$ cat src/rtl/gcd_arbiter.sv
// Round-robin arbiter sharing one start/valid GCD engine among NREQ requesters.
// Optional feature: define GCD_ARB_ZERO_BYPASS_EN to answer zero-operand jobs without the engine.
module gcd_arbiter #(
  parameter int NREQ = 4,
  parameter int W    = 16
) (
  input  logic              clk,
  input  logic              rst,
  input  logic [NREQ-1:0]   req,
  input  logic [NREQ*W-1:0] a_req,
  input  logic [NREQ*W-1:0] b_req,
  output logic [NREQ-1:0]   gnt,
  output logic [NREQ-1:0]   rsp_valid,
  output logic [W-1:0]      rsp_data,
  output logic              busy,
  output logic              eng_start,
  output logic [W-1:0]      eng_a,
  output logic [W-1:0]      eng_b,
  input  logic              eng_valid,
  input  logic [W-1:0]      eng_out
);

  localparam int          PW = (NREQ > 1) ? $clog2(NREQ) : 1;
  localparam int unsigned NR = NREQ;

  typedef enum logic [1:0] {IDLE, ISSUE, WAIT, RESP} state_t;

  state_t            state_q, state_d;
  logic [NREQ-1:0]   gnt_q, gnt_d;
  logic [NREQ-1:0]   rsp_valid_q, rsp_valid_d;
  logic [W-1:0]      rsp_data_q, rsp_data_d;
  logic              busy_q, busy_d;
  logic              eng_start_q, eng_start_d;
  logic [W-1:0]      eng_a_q, eng_a_d;
  logic [W-1:0]      eng_b_q, eng_b_d;
  logic [PW-1:0]     rr_ptr_q, rr_ptr_d;
  logic [PW-1:0]     owner_q, owner_d;
  logic              bypass_q, bypass_d;

  logic              found;
  logic [PW-1:0]     win;
  logic [PW-1:0]     next_ptr;
  logic [W-1:0]      win_a, win_b;
  logic              zero_op;

  // Circular search from rr_ptr; first requesting index wins.
  always_comb begin
    int unsigned idx;
    logic [PW-1:0] cand;
    found = 1'b0;
    win   = '0;
    for (int unsigned i = 0; i < NR; i++) begin
      idx = 32'(rr_ptr_q) + i;
      if (idx >= NR) idx = idx - NR;
      cand = PW'(idx);
      if (!found && req[cand]) begin
        found = 1'b1;
        win   = cand;
      end
    end
  end

  always_comb begin
    int unsigned wi;
    wi       = 32'(win);
    win_a    = a_req[wi*W +: W];
    win_b    = b_req[wi*W +: W];
    next_ptr = (win == PW'(NREQ - 1)) ? '0 : win + 1'b1;
`ifdef GCD_ARB_ZERO_BYPASS_EN
    zero_op  = (win_a == '0) || (win_b == '0);
`else
    zero_op  = 1'b0;
`endif
  end

  always_comb begin
    state_d     = state_q;
    gnt_d       = '0;
    rsp_valid_d = '0;
    eng_start_d = 1'b0;
    rsp_data_d  = rsp_data_q;
    eng_a_d     = eng_a_q;
    eng_b_d     = eng_b_q;
    rr_ptr_d    = rr_ptr_q;
    owner_d     = owner_q;
    bypass_d    = bypass_q;
    case (state_q)
      IDLE: begin
        if (found) begin
          owner_d    = win;
          rr_ptr_d   = next_ptr;
          gnt_d[win] = 1'b1;
          bypass_d   = zero_op;
          state_d    = ISSUE;
          if (!zero_op) begin
            eng_a_d     = win_a;
            eng_b_d     = win_b;
            eng_start_d = 1'b1;
          end
        end
      end
      ISSUE: begin
        // Bypassed jobs skip WAIT so the response lands two cycles after the request.
        if (bypass_q) begin
          rsp_data_d           = '0;
          rsp_valid_d[owner_q] = 1'b1;
          state_d              = RESP;
        end else begin
          state_d = WAIT;
        end
      end
      WAIT: begin
        if (eng_valid) begin
          rsp_data_d           = eng_out;
          rsp_valid_d[owner_q] = 1'b1;
          state_d              = RESP;
        end
      end
      RESP:    state_d = IDLE;
      default: state_d = IDLE;
    endcase
    busy_d = (state_d != IDLE);
  end

  always_ff @(posedge clk) begin
    if (rst) begin
      state_q     <= IDLE;
      gnt_q       <= '0;
      rsp_valid_q <= '0;
      rsp_data_q  <= '0;
      busy_q      <= 1'b0;
      eng_start_q <= 1'b0;
      eng_a_q     <= '0;
      eng_b_q     <= '0;
      rr_ptr_q    <= '0;
      owner_q     <= '0;
      bypass_q    <= 1'b0;
    end else begin
      state_q     <= state_d;
      gnt_q       <= gnt_d;
      rsp_valid_q <= rsp_valid_d;
      rsp_data_q  <= rsp_data_d;
      busy_q      <= busy_d;
      eng_start_q <= eng_start_d;
      eng_a_q     <= eng_a_d;
      eng_b_q     <= eng_b_d;
      rr_ptr_q    <= rr_ptr_d;
      owner_q     <= owner_d;
      bypass_q    <= bypass_d;
    end
  end

  assign gnt       = gnt_q;
  assign rsp_valid = rsp_valid_q;
  assign rsp_data  = rsp_data_q;
  assign busy      = busy_q;
  assign eng_start = eng_start_q;
  assign eng_a     = eng_a_q;
  assign eng_b     = eng_b_q;

endmodule

$ cat config.mk
export PLATFORM = ihp-sg13g2
export DESIGN_NAME = gcd_arbiter
export DESIGN_NICKNAME = d
export VERILOG_FILES = /design/src/rtl/gcd_arbiter.sv
export SDC_FILE = /design/constraint.sdc
export NUM_CORES = 1
export LEC_CHECK = 0
export BUFFER_PORTS_ARGS = -buffer_cell sg13g2_buf_2
export CORE_MARGIN = 25
export CORE_UTILIZATION = 45
export CTS_CLUSTER_DIAMETER = 60
export DETAILED_ROUTE_END_ITERATION = 8
export GPL_TIMING_DRIVEN = 0
export PLACE_DENSITY_LB_ADDON = 0.25
export SYNTH_ARGS = -nofsm -noshare
export SYNTH_HDL_FRONTEND = slang
export SYNTH_SLANG_ARGS = --single-unit
$ cat constraint.sdc
create_clock -name clk -period 1.35 [get_ports clk]
set_input_delay 0.0675 -clock clk [delete_from_list [all_inputs] [get_ports clk]]
set_output_delay 0.0675 -clock clk [all_outputs]
set_load 0.005 [all_outputs]
$ cat ihp-sg13g2_excerpts/config.mk
# From ihp-sg13g2/config.mk (excerpt)
# A value set with ?= is a default, which the design's own settings replace.
export DONT_USE_CELLS += \
sg13g2_lgcp_1 \
sg13g2_sighold \
sg13g2_slgcp_1 \
sg13g2_dfrbp_2
export IO_PLACER_V ?= Metal2
export IO_PLACER_H ?= Metal3
export CORE_MARGIN ?= 17.5
export PLACE_DENSITY ?= 0.65
export MIN_ROUTING_LAYER    ?= Metal2
export MAX_ROUTING_LAYER    ?= Metal5
$ cat ihp-sg13g2_excerpts/tech.lef
# From ihp-sg13g2/lef/sg13g2_tech.lef (excerpt)
LAYER Metal1
  TYPE ROUTING ;
  DIRECTION HORIZONTAL ;
  PITCH 0.42 ;
  WIDTH 0.16 ;
END Metal1
LAYER Metal2
  TYPE ROUTING ;
  DIRECTION VERTICAL ;
  PITCH 0.48 ;
  WIDTH 0.20 ;
END Metal2
LAYER Metal3
  TYPE ROUTING ;
  DIRECTION HORIZONTAL ;
  PITCH 0.42 ;
  WIDTH 0.20 ;
END Metal3
LAYER Metal4
  TYPE ROUTING ;
  DIRECTION VERTICAL ;
  PITCH 0.48 ;
  WIDTH 0.20 ;
END Metal4
LAYER Metal5
  TYPE ROUTING ;
  DIRECTION HORIZONTAL ;
  PITCH 0.42 ;
  WIDTH 0.20 ;
END Metal5
# From ihp-sg13g2/lef/sg13g2_stdcell.lef (excerpt)
SITE CoreSite
  CLASS CORE ;
  SIZE 0.48 BY 3.78 ;
END CoreSite
$ cat ihp-sg13g2_excerpts/setRC.tcl
# From ihp-sg13g2/setRC.tcl (excerpt)
# Resistance in kohm and capacitance in pF, per um of wire. Final timing uses extracted values instead.
set_layer_rc -layer Metal2 -resistance 2.53519E-03 -capacitance 1.69121E-04
set_layer_rc -layer Metal3 -resistance 1.54329E-03 -capacitance 1.82832E-04
set_layer_rc -layer Metal4 -resistance 6.31424E-04 -capacitance 1.66454E-04
set_layer_rc -layer Metal5 -resistance 6.84051E-04 -capacitance 8.57431E-05
set_wire_rc -signal -resistance 2.07259E-03 -capacitance 1.73072E-04
set_wire_rc -clock -resistance 2.48603E-03 -capacitance 1.44812E-04
$ cat ihp-sg13g2_excerpts/cells.lib
/* Excerpt of the cell library that the flow read, with its values unchanged. Cells: for some kinds
   of gate, the type with the most instances after synthesis of the first run. It also covers part
   of the worst setup path after layout of the first run. Some of that path's arcs have their delay
   table, with only the index points near the path's slews and loads. Where several tables fit an
   arc's edges, the slowest sets its delay; tables that set no delay on this path are left out.
   Further tables are examples, with their first few index points only. Other cells, attributes and
   tables are omitted. */
/* ihp-sg13g2/lib/sg13g2_stdcell_typ_1p20V_25C.lib */
library (sg13g2_stdcell_typ_1p20V_25C) {
  delay_model : table_lookup;
  capacitive_load_unit (1,pf);
  leakage_power_unit : "1pW";
  time_unit : "1ns";
  voltage_unit : "1V";
  nom_temperature : 25;
  nom_voltage : 1.2;
  operating_conditions (sg13g2_stdcell_typ_1p20V_25C) {
    process : 1;
    temperature : 25;
    voltage : 1.2;
  }
  lu_table_template (TIMING_DELAY_7x7ds1) {
    variable_1 : input_net_transition;
    variable_2 : total_output_net_capacitance;
  }
  power_lut_template (passive_POWER_7x1ds1) {
    variable_1 : input_transition_time;
  }
  cell (sg13g2_a21oi_1) {
    area : 9.072;
    cell_leakage_power : 114.477;
    pin (Y) {
      direction : "output";
      function : "!((A1*A2)+B1)";
      timing () {
        related_pin : "A1";
        timing_sense : negative_unate;
        timing_type : combinational;
        cell_fall (TIMING_DELAY_7x7ds1) {
          index_1 ("0.174, 0.3294");
          index_2 ("0.001, 0.0234");
          values ( \
            "0.0868663, 0.213236", \
            "0.112125, 0.271752" \
          );
        }
      }
    }
    pin (A1) {
      direction : "input";
      capacitance : 0.00301392;
      rise_capacitance : 0.00298592;
      fall_capacitance : 0.00304192;
    }
    pin (A2) {
      direction : "input";
      capacitance : 0.00304949;
      rise_capacitance : 0.00309582;
      fall_capacitance : 0.00300316;
    }
    pin (B1) {
      direction : "input";
      capacitance : 0.00287829;
      rise_capacitance : 0.0029488;
      fall_capacitance : 0.00280779;
    }
  }
  cell (sg13g2_a221oi_1) {
    area : 14.5152;
    pin (Y) {
      direction : "output";
      function : "!((A1*A2)+(B1*B2)+C1)";
      timing () {
        related_pin : "A2";
        timing_sense : negative_unate;
        timing_type : combinational;
        when : "(A1 * B1 * !B2 * !C1)";
        cell_rise (TIMING_DELAY_7x7ds1) {
          index_1 ("0.0186, 0.0966, 0.174");
          index_2 ("0.001, 0.0234");
          values ( \
            "0.118621, 0.318279", \
            "0.148888, 0.349803", \
            "0.16945, 0.373222" \
          );
        }
      }
    }
    pin (A1) {
      direction : "input";
      capacitance : 0.00296655;
      rise_capacitance : 0.00294125;
      fall_capacitance : 0.00299185;
    }
    pin (A2) {
      direction : "input";
      capacitance : 0.00300247;
      rise_capacitance : 0.00305076;
      fall_capacitance : 0.00295419;
    }
    pin (B1) {
      direction : "input";
      capacitance : 0.00292453;
      rise_capacitance : 0.00291621;
      fall_capacitance : 0.00293285;
    }
    pin (B2) {
      direction : "input";
      capacitance : 0.00302059;
      rise_capacitance : 0.00308525;
      fall_capacitance : 0.00295594;
    }
    pin (C1) {
      direction : "input";
      capacitance : 0.0028559;
      rise_capacitance : 0.00293337;
      fall_capacitance : 0.00277843;
    }
  }
  cell (sg13g2_buf_4) {
    area : 14.5152;
    pin (X) {
      direction : "output";
      function : "A";
      timing () {
        related_pin : "A";
        timing_sense : positive_unate;
        timing_type : combinational;
        cell_rise (TIMING_DELAY_7x7ds1) {
          index_1 ("0.174, 0.3294, 0.6408");
          index_2 ("0.001, 0.0936, 0.156");
          values ( \
            "0.142069, 0.221334, 0.264958", \
            "0.186016, 0.270647, 0.313167", \
            "0.250398, 0.343617, 0.387176" \
          );
        }
      }
    }
    pin (A) {
      direction : "input";
      capacitance : 0.00370215;
      rise_capacitance : 0.0038592;
      fall_capacitance : 0.00354511;
    }
  }
  cell (sg13g2_buf_8) {
    area : 23.5872;
    pin (X) {
      direction : "output";
      function : "A";
      timing () {
        related_pin : "A";
        timing_sense : positive_unate;
        timing_type : combinational;
        cell_fall (TIMING_DELAY_7x7ds1) {
          index_1 ("0.0186, 0.0966");
          index_2 ("0.001, 0.1872, 0.312");
          values ( \
            "0.0630408, 0.128584, 0.164302", \
            "0.100198, 0.166951, 0.202729" \
          );
        }
      }
    }
    pin (A) {
      direction : "input";
      capacitance : 0.00856578;
      rise_capacitance : 0.00870885;
      fall_capacitance : 0.00842272;
    }
  }
  cell (sg13g2_dfrbpq_1) {
    area : 48.9888;
    cell_leakage_power : 510.516;
    pin (Q) {
      direction : "output";
      function : "IQ";
    }
    pin (CLK) {
      direction : "input";
      capacitance : 0.00276968;
      rise_capacitance : 0.00296935;
      fall_capacitance : 0.00253673;
      internal_power () {
        rise_power (passive_POWER_7x1ds1) {
          index_1 ("0.0186, 0.0966, 0.174");
          values ( \
            "0.0110468, 0.0106605, 0.0106869" \
          );
        }
      }
    }
    pin (D) {
      direction : "input";
      capacitance : 0.00141962;
      rise_capacitance : 0.00140953;
      fall_capacitance : 0.00142972;
    }
    pin (RESET_B) {
      direction : "input";
      capacitance : 0.00508666;
      rise_capacitance : 0.00509659;
      fall_capacitance : 0.00507838;
    }
    ff (IQ,IQN) {
      clear : "RESET_B'";
      clocked_on : "CLK";
      next_state : "D";
    }
  }
  cell (sg13g2_dfrbpq_2) {
    area : 50.8032;
    pin (Q) {
      direction : "output";
      function : "IQ";
      timing () {
        related_pin : "CLK";
        timing_sense : non_unate;
        timing_type : rising_edge;
        cell_rise (TIMING_DELAY_7x7ds1) {
          index_1 ("0.0186, 0.0966");
          index_2 ("0.001, 0.0468");
          values ( \
            "0.167479, 0.239245", \
            "0.205028, 0.276785" \
          );
        }
      }
    }
    pin (CLK) {
      direction : "input";
      capacitance : 0.00277906;
      rise_capacitance : 0.00297907;
      fall_capacitance : 0.00254571;
    }
    pin (D) {
      direction : "input";
      capacitance : 0.00142328;
      rise_capacitance : 0.00141333;
      fall_capacitance : 0.00143324;
    }
    pin (RESET_B) {
      direction : "input";
      capacitance : 0.00513072;
      rise_capacitance : 0.00514108;
      fall_capacitance : 0.00512209;
    }
    ff (IQ,IQN) {
      clear : "RESET_B'";
      clocked_on : "CLK";
      next_state : "D";
    }
  }
  cell (sg13g2_mux2_1) {
    area : 18.144;
    cell_leakage_power : 246.339;
    pin (X) {
      direction : "output";
      function : "(!S*A0)+(S*A1)";
      timing () {
        related_pin : "S";
        timing_sense : negative_unate;
        timing_type : combinational;
        when : "(A0 * !A1)";
        cell_fall (TIMING_DELAY_7x7ds1) {
          index_1 ("0.0186, 0.0966");
          index_2 ("0.001, 0.0234, 0.039");
          values ( \
            "0.138607, 0.204684, 0.240811", \
            "0.171992, 0.237997, 0.274246" \
          );
        }
      }
    }
    pin (A0) {
      direction : "input";
      capacitance : 0.00278055;
      rise_capacitance : 0.00282301;
      fall_capacitance : 0.00273808;
    }
    pin (A1) {
      direction : "input";
      capacitance : 0.00288461;
      rise_capacitance : 0.0029269;
      fall_capacitance : 0.00284232;
    }
    pin (S) {
      direction : "input";
      capacitance : 0.00505031;
      rise_capacitance : 0.00509659;
      fall_capacitance : 0.00500403;
    }
  }
  cell (sg13g2_nand2_1) {
    area : 7.2576;
    cell_leakage_power : 81.2456;
    pin (Y) {
      direction : "output";
      function : "!(A*B)";
    }
    pin (A) {
      direction : "input";
      capacitance : 0.00288593;
      rise_capacitance : 0.00292764;
      fall_capacitance : 0.00284422;
    }
    pin (B) {
      direction : "input";
      capacitance : 0.00297812;
      rise_capacitance : 0.00309603;
      fall_capacitance : 0.0028602;
    }
  }
  cell (sg13g2_nor2_2) {
    area : 10.8864;
    pin (Y) {
      direction : "output";
      function : "!(A+B)";
      timing () {
        related_pin : "B";
        timing_sense : negative_unate;
        timing_type : combinational;
        cell_fall (TIMING_DELAY_7x7ds1) {
          index_1 ("0.0186, 0.0966");
          index_2 ("0.0234, 0.039, 0.0648");
          values ( \
            "0.0476104, 0.0650549, 0.0937577", \
            "0.0870498, 0.10944, 0.141944" \
          );
        }
      }
    }
    pin (A) {
      direction : "input";
      capacitance : 0.00580332;
      rise_capacitance : 0.0057576;
      fall_capacitance : 0.00584904;
    }
    pin (B) {
      direction : "input";
      capacitance : 0.00560432;
      rise_capacitance : 0.00575112;
      fall_capacitance : 0.00545751;
    }
  }
  cell (sg13g2_o21ai_1) {
    area : 9.072;
    cell_leakage_power : 126.64;
    pin (Y) {
      direction : "output";
      function : "!((A1+A2)*B1)";
    }
    pin (A1) {
      direction : "input";
      capacitance : 0.00337155;
      rise_capacitance : 0.00346418;
      fall_capacitance : 0.00327892;
    }
    pin (A2) {
      direction : "input";
      capacitance : 0.0033406;
      rise_capacitance : 0.00352754;
      fall_capacitance : 0.00315366;
    }
    pin (B1) {
      direction : "input";
      capacitance : 0.00320963;
      rise_capacitance : 0.00329962;
      fall_capacitance : 0.00311964;
    }
  }
}
# After elaboration in Yosys (flattened, before gate mapping)
# Index checks and enable logic that the tools add are counted.
[word_totals] in_bits=151 reg_bits=64 elab_cells=89 out_inout_bits=58
[op_classes] n_lt_le_gt_ge=12 addsub=8 shifts=2 muxes=31 bitwise=5 reduce_logical=16 n_eq_ne=5
[ops] cell="$shiftx 64x7->16" n=2
[ops] cell="$mux 16" n=2
[ops] cell="$mux 2" n=11
[ops] cell="$lt 2x3->1 const B" n=6
[ops] cell="$mux 1" n=11
[ops] cell="$ge 3x3->1 const B" n=3
[ops] cell="$bmux 1 s2" n=4
[ops] cell="$pmux 2 s4" n=1
[ops] cell="$sub 2x1->2 const B" n=4
[ops] cell="$add 2x2->3 const B" n=2
[ops] cell="$eq 2x2->1 const B" n=3
[ops] cell="$reduce_or 3->1" n=2
[ops] cell="$logic_and 1x1->1" n=5
[ops] cell="$not 1->1" n=5
[ops] cell="$demux 1 s2" n=2
[ops] cell="$ge 2x1->1 const B" n=2
[ops] cell="$reduce_bool 2->1" n=2
[ops] cell="$add 2x1->3 const B" n=1
[ops] cell="$ge 2x3->1 const B" n=1
[ops] cell="$logic_not 1->1" n=3
[ops] cell="$reduce_and 3->1" n=1
[ops] cell="$add 2x1->2 const B" n=1
[ops] cell="$eq 2x1->1 const B" n=1
[ops] cell="$logic_not 2->1" n=1
[ops] cell="other kinds (3)" n=3

# Logic depth before layout (Yosys ltp)
# Gate-level depths: netlist of the first run.
[logic_depth] word_depth=18 depth_mapped=9 mapped_depth_nobuf=6

# Least setup slack after synthesis of the first run
# OpenSTA, ideal clock, no wires.
[synth_timing] path_type="flip-flop to flip-flop" from="register rr_ptr_q[1]" to="register eng_a_q[10], in the netlist eng_a[10]" t_arrival_ns=1.087 setup_time_ns=0.122 path_stages_with_launch=9 setup_slack_ns=0.140 t_required_ns=1.228 synth_period_minus_slack_ns=1.210 path_buffers=3 cell_sequence="dfrbpq_1 > mux2_1 > a221oi_1 > buf_4 > nor2b_2 > buf_8 > buf_16 > a22oi_1 > a21oi_2"
[synth_between] elab_chain_cells=15 elab_cells_between_ends=39 cone_classes="add/sub (7); order compare (4); shift (1); mux (20); reduce/logical (7)"
[synth_rtl] item="start, declared" line="36" text="logic [PW-1:0] rr_ptr_q, rr_ptr_d;"
[synth_rtl] item="start signal, assigned" line="147" text="rr_ptr_q <= rr_ptr_d;"
[synth_rtl] item="parallel branches: the longest is 15 deep, another holds $add 2x1->3"
[synth_rtl] item="end signal, assigned" line="145" text="eng_a_q <= eng_a_d;"
[synth_rtl] item="end, declared" line="34" text="logic [W-1:0] eng_a_q, eng_a_d;"
# Parallel ways; which one is timed is not known. The select of a mux whose other input is x is not followed.
# A chain may end at the register's enable or synchronous reset.

# Worst setup path after layout of the first run
[layout_timing] from="register rr_ptr_q[1]" to="register eng_b_q[10], in the netlist eng_b[10]"
[layout_between] elab_chain_cells=15 elab_cells_between_ends=39 cone_classes="add/sub (7); order compare (4); shift (1); mux (20); reduce/logical (7)"
[layout_rtl] item="parallel branches: the longest is 15 deep, another holds $add 2x1->3"
[layout_rtl] item="end signal, assigned" line="146" text="eng_b_q <= eng_b_d;"
[layout_rtl] item="end, declared" line="35" text="logic [W-1:0] eng_b_q, eng_b_d;"
# Parallel ways; which one is timed is not known. The select of a mux whose other input is x is not followed.

# The excerpt's cells in the synthesized netlist of the first run
[synth_cell_usage] cell="nand2_1" n=66 area_um2=479.0
[synth_cell_usage] cell="dfrbpq_1" n=64 area_um2=3135.3
[synth_cell_usage] cell="a21oi_1" n=56 area_um2=508.0
[synth_cell_usage] cell="o21ai_1" n=38 area_um2=344.7
[synth_cell_usage] cell="a221oi_1" n=32 area_um2=464.5
[synth_cell_usage] cell="mux2_1" n=31 area_um2=562.5
[synth_cell_usage] cell="buf_4" n=6 area_um2=87.1
[synth_cell_usage] cell="buf_8" n=3 area_um2=70.8
[synth_cell_usage] cell="nor2_2" n=1 area_um2=10.9
[synth_cell_usage] cell="other types (19)" n=64 area_um2=656.7
[synth_cell_usage] cell="all cells" n=361 area_um2=6319.5

# Slew, load and delay along the final worst setup path of the first run
# With extracted wires. A load is pins plus wire; the timer also models wire resistance, so a delay can differ from the table's value at that load.
[layout_launch] path_type="flip-flop to flip-flop" launch_clock_arrival_ns=0.3268
[layout_path_arcs] cell="dfrbpq_2" pins="CLK -> Q" edge_in_out="rise -> rise" wire_delay_in_ns=0.0000 input_transition_ns=0.0311 fanout=5 output_load_pF=0.0189 arc_delay_ns=0.2015 out_arrival_ns=0.5283
[layout_path_arcs] cell="mux2_1" pins="S -> X" edge_in_out="rise -> fall" wire_delay_in_ns=0.0001 input_transition_ns=0.0508 fanout=1 output_load_pF=0.0044 arc_delay_ns=0.1624 out_arrival_ns=0.6908
[layout_path_arcs] cell="a221oi_1" pins="B1 -> Y" edge_in_out="fall -> rise" wire_delay_in_ns=0.0000 input_transition_ns=0.0387 fanout=1 output_load_pF=0.0098 arc_delay_ns=0.1818 out_arrival_ns=0.8727
[layout_path_arcs] cell="buf_4" pins="A -> X" edge_in_out="rise -> rise" wire_delay_in_ns=0.0001 input_transition_ns=0.1851 fanout=5 output_load_pF=0.0276 arc_delay_ns=0.1680 out_arrival_ns=1.0408
[layout_path_arcs] cell="nor2_2" pins="B -> Y" edge_in_out="rise -> fall" wire_delay_in_ns=0.0003 input_transition_ns=0.0495 fanout=4 output_load_pF=0.0261 arc_delay_ns=0.0665 out_arrival_ns=1.1076
[layout_path_arcs] cell="buf_8" pins="A -> X" edge_in_out="fall -> fall" wire_delay_in_ns=0.0001 input_transition_ns=0.0557 fanout=3 output_load_pF=0.0242 arc_delay_ns=0.0889 out_arrival_ns=1.1966
[layout_path_arcs] cell="buf_8" pins="A -> X" edge_in_out="fall -> fall" wire_delay_in_ns=0.0001 input_transition_ns=0.0254 fanout=8 output_load_pF=0.0392 arc_delay_ns=0.0795 out_arrival_ns=1.2762
[layout_path_arcs] cell="a221oi_1" pins="A2 -> Y" edge_in_out="fall -> rise" wire_delay_in_ns=0.0004 input_transition_ns=0.0293 fanout=1 output_load_pF=0.0113 arc_delay_ns=0.2144 out_arrival_ns=1.4910
[layout_path_arcs] cell="a21oi_1" pins="A1 -> Y" edge_in_out="rise -> fall" wire_delay_in_ns=0.0002 input_transition_ns=0.2009 fanout=1 output_load_pF=0.0040 arc_delay_ns=0.1092 out_arrival_ns=1.6004
[layout_path_end] t_arrival_ns=1.6004 t_required_ns=1.5476 setup_slack_ns=-0.0529

==> results of run 1 <==
==> synthesized netlist by cell type <==
master    instances
a21oi_1          56
nor2_1            7
o21ai_1          38
inv_1             7
buf_2             2
nor2_2            1
nor2b_2           1
buf_1            19
nor2b_1           2
mux2_1           31
or2_1             1
nand2b_1          1
dfrbpq_1         64
buf_4             6
or3_1             1
buf_16            3
tiehi             1
a22oi_1           2
a21o_1            1
and2_1            6
nand2_1          66
a221oi_1         32
xnor2_1           1
buf_8             3
and3_1            2
nor3_1            3
nor4_1            2
a21oi_2           2
==> final cells by class <==
cell class | count | area share
Tie cell | 64 | 0.0423
Clock buffer | 17 | 0.0356
Sequential cell | 64 | 0.285
Timing Repair Buffer | 328 | 0.343
Inverter | 7 | 0.00347
Multi-Input combinational cell | 256 | 0.247
Buffer | 33 | 0.0431
==> flip-flops by register name, indices dropped and copies added, names as in the netlist <==
signal and count:
busy 1, eng_start 1, rr_ptr_q 2, eng_b 16
rsp_data 16, rsp_valid 4, gnt 4, state_q 2
owner_q 2, eng_a 16
==> power by group through the flow <==
stage	combinational, mW	clock, mW	sequential [mW]
3_3_place_gp	1.54	0	3.16
6_report	2.07	1.41	3.16
4_1_cts	1.96	1.43	3.15
3_5_place_dp	1.65	0	3.17
2_1_floorplan	0.914	0	3.16
5_1_grt	2.24	1.53	3.18
==> critical path, cell delays in order (launching register included) <==
cell	delay [ns]
dfrbpq_2	0.20
mux2_1	0.16
a221oi_1	0.18
buf_4	0.17
nor2_2	0.07
buf_8	0.09
buf_8	0.08
a221oi_1	0.21
a21oi_1	0.11
==> worst paths after layout <==
| check | cells after the start | to | slack [ns] | from |
|---|---|---|---|---|
| setup / recovery | 8 | eng_b[10] | -0.05 | rr_ptr_q[1] |
| setup reg to reg | 8 | eng_b[10] | -0.05 | rr_ptr_q[1] |
| hold / removal | 3 | eng_a[5] | 0.02 | a_req[53] |
| hold reg to reg | 2 | rsp_data[5] | 0.30 | rsp_data[5] |
==> per-layer routing <==
| metal | track usage | share of wire | vias to the layer above |
|---|---|---|---|
| Metal4 | 0.00932 | 0.066 | 5 |
| Metal5 | 0 | 0.00026 | - |
| Metal2 | 0.288 | 0.55 | 1927 |
| Metal3 | 0.151 | 0.39 | 208 |
| Metal1 | - | - | 2109 |
==> cells by family (layout without fill, tap and decap cells) <==
| group | after synthesis | count (layout) | synth area share |
|---|---|---|---|
| compound gates | 131 | 131 | 0.218 |
| xor+xnor | 1 | 1 | 0.00230 |
| buf+inv | 40 | 385 | 0.0772 |
| flops | 64 | 64 | 0.496 |
| mux | 31 | 31 | 0.0890 |
| other cells | 1 | 64 | 0.00115 |
| simple gates | 93 | 93 | 0.116 |
==> through the flow <==
stage | setup WS [ns] | setup TNS, ns | std cells | total power, mW | util
final | -0.0529 | -0.190 | 769 | 6.64 | 0.824
after global placement | -0.0145 | -0.0145 | 632 | 4.70 | 0.650
after detailed placement | -0.225 | -5.49 | 661 | 4.82 | 0.665
after CTS | -0.0403 | -0.294 | 767 | 6.55 | 0.816
after floorplan | 0.140 | 0 | 424 | 4.08 | -
after global routing | -0.143 | -2.44 | 769 | 6.95 | 0.824
==> what timing repair did <==
item	in CTS	in global routing
setup endpoints to repair	28	36
resized for setup	32	20
hold buffers	79	0
endpoints found under the hold margin	45	0
setup buffers	10	2
pin swaps	14	24
==> metrics.yaml, run 1 <==
synth_seq_cells: 64
number_of_diodes_added_for_antenna_fixing: 0
dr.pass1.iters: 4
post_drt_via_cell_ratio: 5.53
grt_pass1_vias: 4297
setup_violations: 13
port-buffer-count: 208
cts_htree_levels: 4
syn-instance-count: 361
ant_nets: 0
synth_cell_type_count: 28
fin_crit_ns: 1.40
final_common_cell: "buf_2"
seq_area_frac_synth: 0.496
grt_resource_usage_total: 0.108
violations_in_the_final_reports: "fanout limit, setup timing"
post-route-period-util: 1.04
worst_slew_margin_rel: 0.877
cp_data_required_time_ns: 1.55
clock_tree.buffer_depth: 2
cp-start-kind: "flop"
sequentialPowerShare: 0.475
ir_worst_vdd_mv: 7.84
hold_viol_final: 0
outcome: "finished with violations"
worst_clock_skew_ns: 0.00305
max_clock_freq_mhz: 713
multi_input_area_sq_mm: 0.00271
min_path_type: "input pin to flop"
final.hold.worst_slack_ns: 0.0247
tritoncts.num_buffers: 17
largest_net_degree_at_the_start_of_global_routing: 17
clkLatencyLatePin_ns: 0.33
finalWorstSetupSlack_ns: -0.0529
wl_metal2_mm: 12.7
post_route_cells_drive_above_1_share: 0.350
floorplan.die_area_sq_mm: 0.0284
switching_share: 0.242
worst_path_clk_slew_ns: 0.03
metal4_routed_wirelength_mm: 1.54
nNetsFinal: 922
end_kind: "flop"
num-fill-cells: 489
fp-row-count: 30
initial_util: 0.474
placedInstanceArea_sq_mm: 0.00887
fanout_violations: 1
total_leakage_power_nw: 265
die_width_um: 169
synth.yosys.warnings: 1
synth_area_leader_cell: "dfrbpq_1"
tritoncts_clock_tree: "built"
power.combinational.fraction: 0.312
vias: 4249
dr_wl_metal3_mm: 9.02
initial_antenna_violation_count: 0
tapcell.inserted: 0
drv_cap: 0
drt-initial-drc-count: 293
ctsRootBufferMaster: "buf_4"
dp.final_hpwl_mm: 16.7
finish.instance_area_sq_mm: 0.0110
detail_route.wirelength_mm: 23.3
timing_max_transition_violations_final: 0
core_sq_mm: 0.0133
power_density_mw_per_mm2: 604
globalplace.congestion: 0.592
rsz0062_at_grt: "true"
critPathArrivalTime_ns: 1.60
netlist.area_leader.share: 0.496
internal-power_mw: 5.04
die_height_um: 169
seqCellArea_sq_mm: 0.00314
clock_power_share: 0.213
postSynthAreaPerCell_sq_um: 17.5
io_count: 209
timing_worst_slew_pin_value_ns: 0.307
critPathKind: "flop to flop"
clkSinkCount: 64
area.growth.synth_to_final_pct: 74.0
switchingPower_mw: 1.60
synth.top_cells.by_area: "dfrbpq_1 (50%), mux2_1 (8.9%), a21oi_1 (8.0%), nand2_1 (7.6%), a221oi_1 (7.4%)"
global_route_wire_length_before_repair_mm: 33.3
crit_fanout: 8
drcViolationCount: 0
layout.cells.most_common_list: "buf_2 (215), dlygate4sd3_1 (79), nand2_1 (64), tiehi (64), dfrbpq_1 (63)"
route.detailed.wl_per_inst_um: 30.2
grt-ovfl-total: 0
syn_std_cell_area_sq_mm: 0.00632
(Power assumes the default switching activity.)
==> run 2, diff against run 1 <==
--- a/config.mk
+++ b/config.mk
@@ -6,6 +6,7 @@
 export NUM_CORES = 1
 export LEC_CHECK = 0
 export BUFFER_PORTS_ARGS = -buffer_cell sg13g2_buf_2
+export CORE_ASPECT_RATIO = 1.4
 export CORE_MARGIN = 25
 export CORE_UTILIZATION = 45
 export CTS_CLUSTER_DIAMETER = 60
==> metrics.yaml, run 2 (synthesis gave the netlist of run 1 again) <==
wl_metal2_mm: 13.5  # +6.6%
cpMaxStageDelayCell: "dfrbpq_2"
initial_util: 0.467  # -0.00649
path_cells: "mux2_1, a221oi_1, buf_4, nor2b_2, buf_8, buf_16, buf_16, a221oi_1, a21oi_1"
core_sq_mm: 0.0135  # +1.4%
internal-power_mw: 5.02  # -0.32%
rsz0062_at_grt: "true"
sequentialPowerShare: 0.475  # about the same
grt_pass1_vias: 4318  # +0.49%
hold_viol_final: 0  # unchanged
fp-row-count: 36  # +20%
grt-ovfl-total: 0  # unchanged
timing_worst_slew_pin_value_ns: 0.334  # +0.0269 ns
power_density_mw_per_mm2: 606  # +0.31%
placement.setup.worst_slack_ns: -0.236  # -0.0106 ns
min-delay-start: "b_req[30]"
global_route_wire_length_before_repair_mm: 33.8  # +1.7%
timing.hold.worst_path_depth: 4  # +1
cp-start-kind: "flop"
finish.instance_area_sq_mm: 0.0110  # -0.12%
max_clock_freq_mhz: 726  # +1.9%
worstReg2RegEnd: "eng_b[4]"
worst_clock_skew_ns: 0.00463  # +0.00158 ns
critPathArrivalTime_ns: 1.58  # -0.02 ns
number_of_diodes_added_for_antenna_fixing: 0  # unchanged
drv_cap: 0  # unchanged
dr_wl_metal3_mm: 8.05  # -11%
power.combinational.fraction: 0.309  # -0.003
cts_htree_levels: 4  # unchanged
timing_max_transition_violations_final: 0  # unchanged
ir_worst_vdd_mv: 5.99  # -24%
port-buffer-count: 208  # unchanged
tritoncts_clock_tree: "built"
finalWorstSetupSlack_ns: -0.0269  # +0.0260 ns
end_kind: "flop"
area.growth.synth_to_final_pct: 73.8
clock_tree.buffer_depth: 2  # unchanged
io_count: 209  # unchanged
reg2reg_from: "rr_ptr_q[1]"
largest_net_degree_at_the_start_of_global_routing: 17  # unchanged
worst_slew_margin_rel: 0.867  # -0.0107
ant_nets: 0  # unchanged
tritoncts.num_buffers: 17  # unchanged
final_common_cell: "buf_2"
worst-r2r-cell-count: 9  # +1
globalplace.congestion: 0.592  # about the same
nNetsFinal: 922  # unchanged
metal4_routed_wirelength_mm: 2.29  # +49%
violations_in_the_final_reports: "fanout limit, setup timing"
grt_resource_usage_total: 0.112  # +0.00477
floorplan.die_area_sq_mm: 0.0286  # +0.59%
fin_crit_ns: 1.38  # -0.0260 ns
detail_route.wirelength_mm: 23.9  # +2.7%
outcome: "finished with violations"
clock_power_share: 0.216  # +0.003
drt-initial-drc-count: 391  # +33%
clkSinkCount: 64  # unchanged
clkLatencyLatePin_ns: 0.34  # about the same
post_route_cells_drive_above_1_share: 0.343  # -0.00650
post-route-period-util: 1.02  # -0.0192
min_path_type: "input pin to flop"
die_width_um: 150  # -11%
drcViolationCount: 0  # unchanged
worst_path_clk_slew_ns: 0.03  # about the same
ctsRootBufferMaster: "buf_4"
total_leakage_power_nw: 276  # +4.3%
setup_violations: 5  # -8
post-layout-total-power_mw: 6.65  # +0.19%
die_height_um: 190  # +13%
num-fill-cells: 491  # +0.41%
switchingPower_mw: 1.63  # +1.8%
switching_share: 0.245  # +0.00388
critPathKind: "flop to flop"
placedInstanceArea_sq_mm: 0.00887  # unchanged
post_drt_via_cell_ratio: 5.59  # +1.2%
vias: 4299  # +1.2%
route.detailed.wl_per_inst_um: 31.0  # +2.7%
tapcell.inserted: 0  # unchanged
dr.pass1.iters: 4  # unchanged
layout.cells.most_common_list: "buf_2 (214), dlygate4sd3_1 (81), nand2_1 (64), tiehi (64), dfrbpq_1 (63)"
cp_data_required_time_ns: 1.55  # about the same
regToRegSetupSlack_ns: -0.03  # +0.03 ns
fanout_violations: 1  # unchanged
crit_fanout: 8  # unchanged
dp.final_hpwl_mm: 17.2  # +3.0%
min_to: "eng_b[14]"
initial_antenna_violation_count: 0  # unchanged
critical_path.max_stage_delay_ns: 0.21  # about the same
[run 2: cell types whose count changed in the layout (fill, tap and decap cells not counted)]
cell and change:
buf_8 -4, dlygate4sd3_1 +2, a21oi_1 +1, a21oi_2 -1
buf_1 +1, buf_16 +1, buf_2 -1, buf_4 +1
nor2_1 +1, nor2_2 -1
[run 2: cell type report]
class | count | area, sq um | share of cell area
multi-input cells | 256 | 2700 | 0.246
repair buffers | 328 | 3800 | 0.346
tie cells | 64 | 464 | 0.0423
plain buffers | 33 | 450 | 0.0410
flip-flops and latches | 64 | 3140 | 0.286
inverters | 7 | 38.1 | 0.00347
clock buffers | 17 | 392 | 0.0357
[run 2: per-layer routing]
layer	up-vias	share of wire	GRT usage
Metal1	2114	-	-
Metal2	1961	0.57	0.317
Metal3	224	0.34	0.133
Metal4	0	0.096	0.0210
Metal5	-	0	0
[run 2: per-stage QoR]
step	hold slack, ns	util	TNS, ns	cells
after floorplan	0.173	-	0	424
after global placement	0.239	0.641	0	632
after detailed placement	0.244	0.656	-6.43	661
after CTS	0.00271	0.798	-0.0656	764
after global routing	0.000531	0.812	-1.87	769
final	0.0202	0.812	-0.0510	769
[run 2: worst max path at each step]
stage | start | endpoint | slack [ns] | depth (start not counted)
finish | rr_ptr_q[1] | eng_b[4] | -0.03 | 9
global route | rr_ptr_q[1] | eng_b[4] | -0.11 | 9
CTS | rr_ptr_q[1] | eng_a[3] | -0.02 | 9
detailed placement | rr_ptr_q[1] | eng_b[6] | -0.24 | 9
global placement | rr_ptr_q[1] | eng_b[15] | 0.002 | 7
floorplan | rr_ptr_q[1] | eng_a[10] | 0.14 | 8
[run 2: power groups by stage]
stage / clock, mW / sequential (mW) / combinational [mW]
global route: 1.53 / 3.18 / 2.22
CTS: 1.45 / 3.15 / 1.95
detailed placement: 0 / 3.17 / 1.67
floorplan: 0 / 3.16 / 0.914
finish: 1.43 / 3.16 / 2.06
global placement: 0 / 3.16 / 1.55
[run 2: critical path, delay by kind of cell (launching register included)]
family / cells / cell delay [ns]
buffers and inverters: 4 / 0.40
AND/OR/NAND/NOR: 1 / 0.12
flip-flops: 1 / 0.21
AO/OA/AOI/OAI: 3 / 0.34
multiplexers: 1 / 0.17
[run 2: what timing repair did]
action / 4_1_cts / 5_1_grt
hold buffers: 78 / 3
resized for setup: 31 / 12
pin swaps: 11 / 20
hold endpoints to repair: 48 / 2
setup buffers: 8 / 2
setup endpoints to repair: 32 / 33
==> run 3, diff against run 2 <==
--- a/config.mk
+++ b/config.mk
@@ -12,6 +12,7 @@
 export CTS_CLUSTER_DIAMETER = 60
 export DETAILED_ROUTE_END_ITERATION = 8
 export GPL_TIMING_DRIVEN = 0
+export MAX_ROUTING_LAYER = Metal4
 export PLACE_DENSITY_LB_ADDON = 0.25
 export SYNTH_ARGS = -nofsm -noshare
 export SYNTH_HDL_FRONTEND = slang
==> constraint.sdc (replaced) <==
create_clock -name clk -period 1.3 [get_ports clk]
set_input_delay 0.065 -clock clk [delete_from_list [all_inputs] [get_ports clk]]
set_output_delay 0.065 -clock clk [all_outputs]
set_load 0.005 [all_outputs]
==> metrics.yaml, run 3 (synthesis gave the netlist of run 1 again) <==
ir_worst_vdd_mv: 6.27  # +4.6%
port-buffer-count: 208  # unchanged
max_clock_freq_mhz: 726  # about the same
worst-r2r-cell-count: 9  # unchanged
cts_htree_levels: 4  # unchanged
crit_fanout: 8  # unchanged
post_route_cells_drive_above_1_share: 0.345  # +0.00170
dr.pass1.iters: 4  # unchanged
clock_tree.buffer_depth: 2  # unchanged
violations_in_the_final_reports: "fanout limit, setup timing"
reg2reg_from: "rr_ptr_q[1]"
finalWorstSetupSlack_ns: -0.0782  # -0.0512 ns
worst_clock_skew_ns: 0.00490  # +0.000271 ns
clkSinkCount: 64  # unchanged
area.growth.synth_to_final_pct: 75.2
hold_viol_final: 0  # unchanged
regToRegSetupSlack_ns: -0.08  # -0.05 ns
global_route_wire_length_before_repair_mm: 34.2  # +1.0%
drcViolationCount: 0  # unchanged
post-layout-total-power_mw: 6.94  # +4.4%
fp-row-count: 36  # unchanged
finish.instance_area_sq_mm: 0.0111  # +0.81%
tritoncts.num_buffers: 17  # unchanged
critPathKind: "flop to flop"
post_drt_via_cell_ratio: 5.70  # +1.9%
worstReg2RegEnd: "eng_b[4]"
fin_util: 0.819  # +0.00657
post-route-period-util: 1.06  # +0.0402
grt_pass1_vias: 4308  # -0.23%
die_height_um: 190  # unchanged
setup-tns-final_ns: -0.670  # -0.619 ns
drt-initial-drc-count: 411  # +5.1%
io_count: 209  # unchanged
min_to: "eng_b[6]"
nNetsFinal: 924  # +0.22%
grt_resource_usage_total: 0.157  # +0.0446
placedInstanceArea_sq_mm: 0.00887  # unchanged
final_std_cells_w_o_fill: 771  # +0.26%
initial_util: 0.467  # unchanged
detail_route.wirelength_mm: 24.2  # +1.4%
dp.final_hpwl_mm: 17.2  # unchanged
initial_antenna_violation_count: 0  # unchanged
globalplace.congestion: 0.741  # +25%
critPathArrivalTime_ns: 1.57  # about the same
dp_cells: 661  # unchanged
worst_slew_margin_rel: 0.873  # +0.00612
die_width_um: 150  # unchanged
number_of_diodes_added_for_antenna_fixing: 0  # unchanged
timing_max_transition_violations_final: 0  # unchanged
end_kind: "flop"
worst_path_clk_slew_ns: 0.03  # about the same
outcome: "finished with violations"
fanout_violations: 1  # unchanged
cp_data_required_time_ns: 1.49  # -0.06 ns
setup_violations: 26  # +21
timing.hold.worst_path_depth: 3  # -1
tritoncts_clock_tree: "built"
ctsRootBufferMaster: "buf_4"
vias: 4391  # +2.1%
power_density_mw_per_mm2: 627  # +3.6%
grt-ovfl-total: 0  # unchanged
rsz0062_at_grt: "true"
fin_crit_ns: 1.38  # +0.00124 ns
clkLatencyLatePin_ns: 0.33  # about the same
drv_cap: 0  # unchanged
layout.cells.most_common_list: "buf_2 (214), dlygate4sd3_1 (83), nand2_1 (65), tiehi (64), dfrbpq_1 (63)"
floorplan.die_area_sq_mm: 0.0286  # unchanged
final_common_cell: "buf_2"
total_leakage_power_nw: 274  # -0.62%
timing_worst_slew_pin_value_ns: 0.319  # -0.0153 ns
route.detailed.wl_per_inst_um: 31.4  # +1.1%
ant_nets: 0  # unchanged
largest_net_degree_at_the_start_of_global_routing: 17  # unchanged
min-delay-start: "b_req[38]"
tapcell.inserted: 0  # unchanged
min_path_type: "input pin to flop"
core_sq_mm: 0.0135  # unchanged
cp-start-kind: "flop"
## run 3: cell types whose count changed in the layout (fill, tap and decap cells not counted)
cell,delta
a21oi_1,-3
a21oi_2,+3
buf_16,+2
buf_8,-2
dlygate4sd3_1,+2
nand2_1,+1
nand2_2,-1
## run 3: stage by stage
stage                     hold slack, ns  setup WS [ns]
after floorplan                    0.171         0.0904
after detailed placement           0.242         -0.286
final                             0.0216        -0.0782
after global routing            0.000150         -0.155
after CTS                       0.000214        -0.0628
after global placement             0.237        -0.0483
## run 3: critical path: stages, from the launching register on
cell	delay [ns]
dfrbpq_2	0.21
mux2_1	0.17
a221oi_1	0.15
buf_4	0.15
nor2b_2	0.12
buf_8	0.10
buf_16	0.08
buf_16	0.07
a221oi_1	0.08
a21oi_1	0.12
## run 3: power by group
part           internal (mW)  switching [mW]  total (mW)
registers               3.15           0.134        3.28
clock network          0.925           0.566        1.49
logic                   1.16            1.02        2.17
total                   5.23            1.72        6.94
## run 3: per-layer routing
metal	up-vias	wire length, um	track usage
Metal5	-	0	-
Metal4	0	2100	0.0185
Metal3	262	8210	0.134
Metal2	2009	13900	0.325
Metal1	2120	-	-
## run 3: worst max-delay path by stage
stage | start | end | cells after the start
floorplan | rr_ptr_q[1] | eng_a[10] | 8
global placement | rr_ptr_q[1] | eng_b[15] | 7
detailed placement | rr_ptr_q[1] | eng_b[6] | 9
CTS | rr_ptr_q[1] | eng_a[3] | 9
global route | rr_ptr_q[1] | eng_b[4] | 9
finish | rr_ptr_q[1] | eng_b[4] | 9
## run 3: layout make-up
cell class / count / area [sq um]
tie: 64 / 464
timing repair buffer: 331 / 3900
clock buffer: 17 / 392
sequential: 64 / 3140
inverter: 7 / 38.1
fill: 481 / 2450
multi-input combinational: 256 / 2720
buffer: 32 / 426
## run 3: repair_timing
action | 4_1_cts | 5_1_grt
hold endpoints to repair | 48 | 2
resized for setup | 36 | 14
hold buffers | 79 | 4
endpoints found under the setup margin | 34 | 39
setup buffers | 10 | 2
pin swaps | 25 | 14
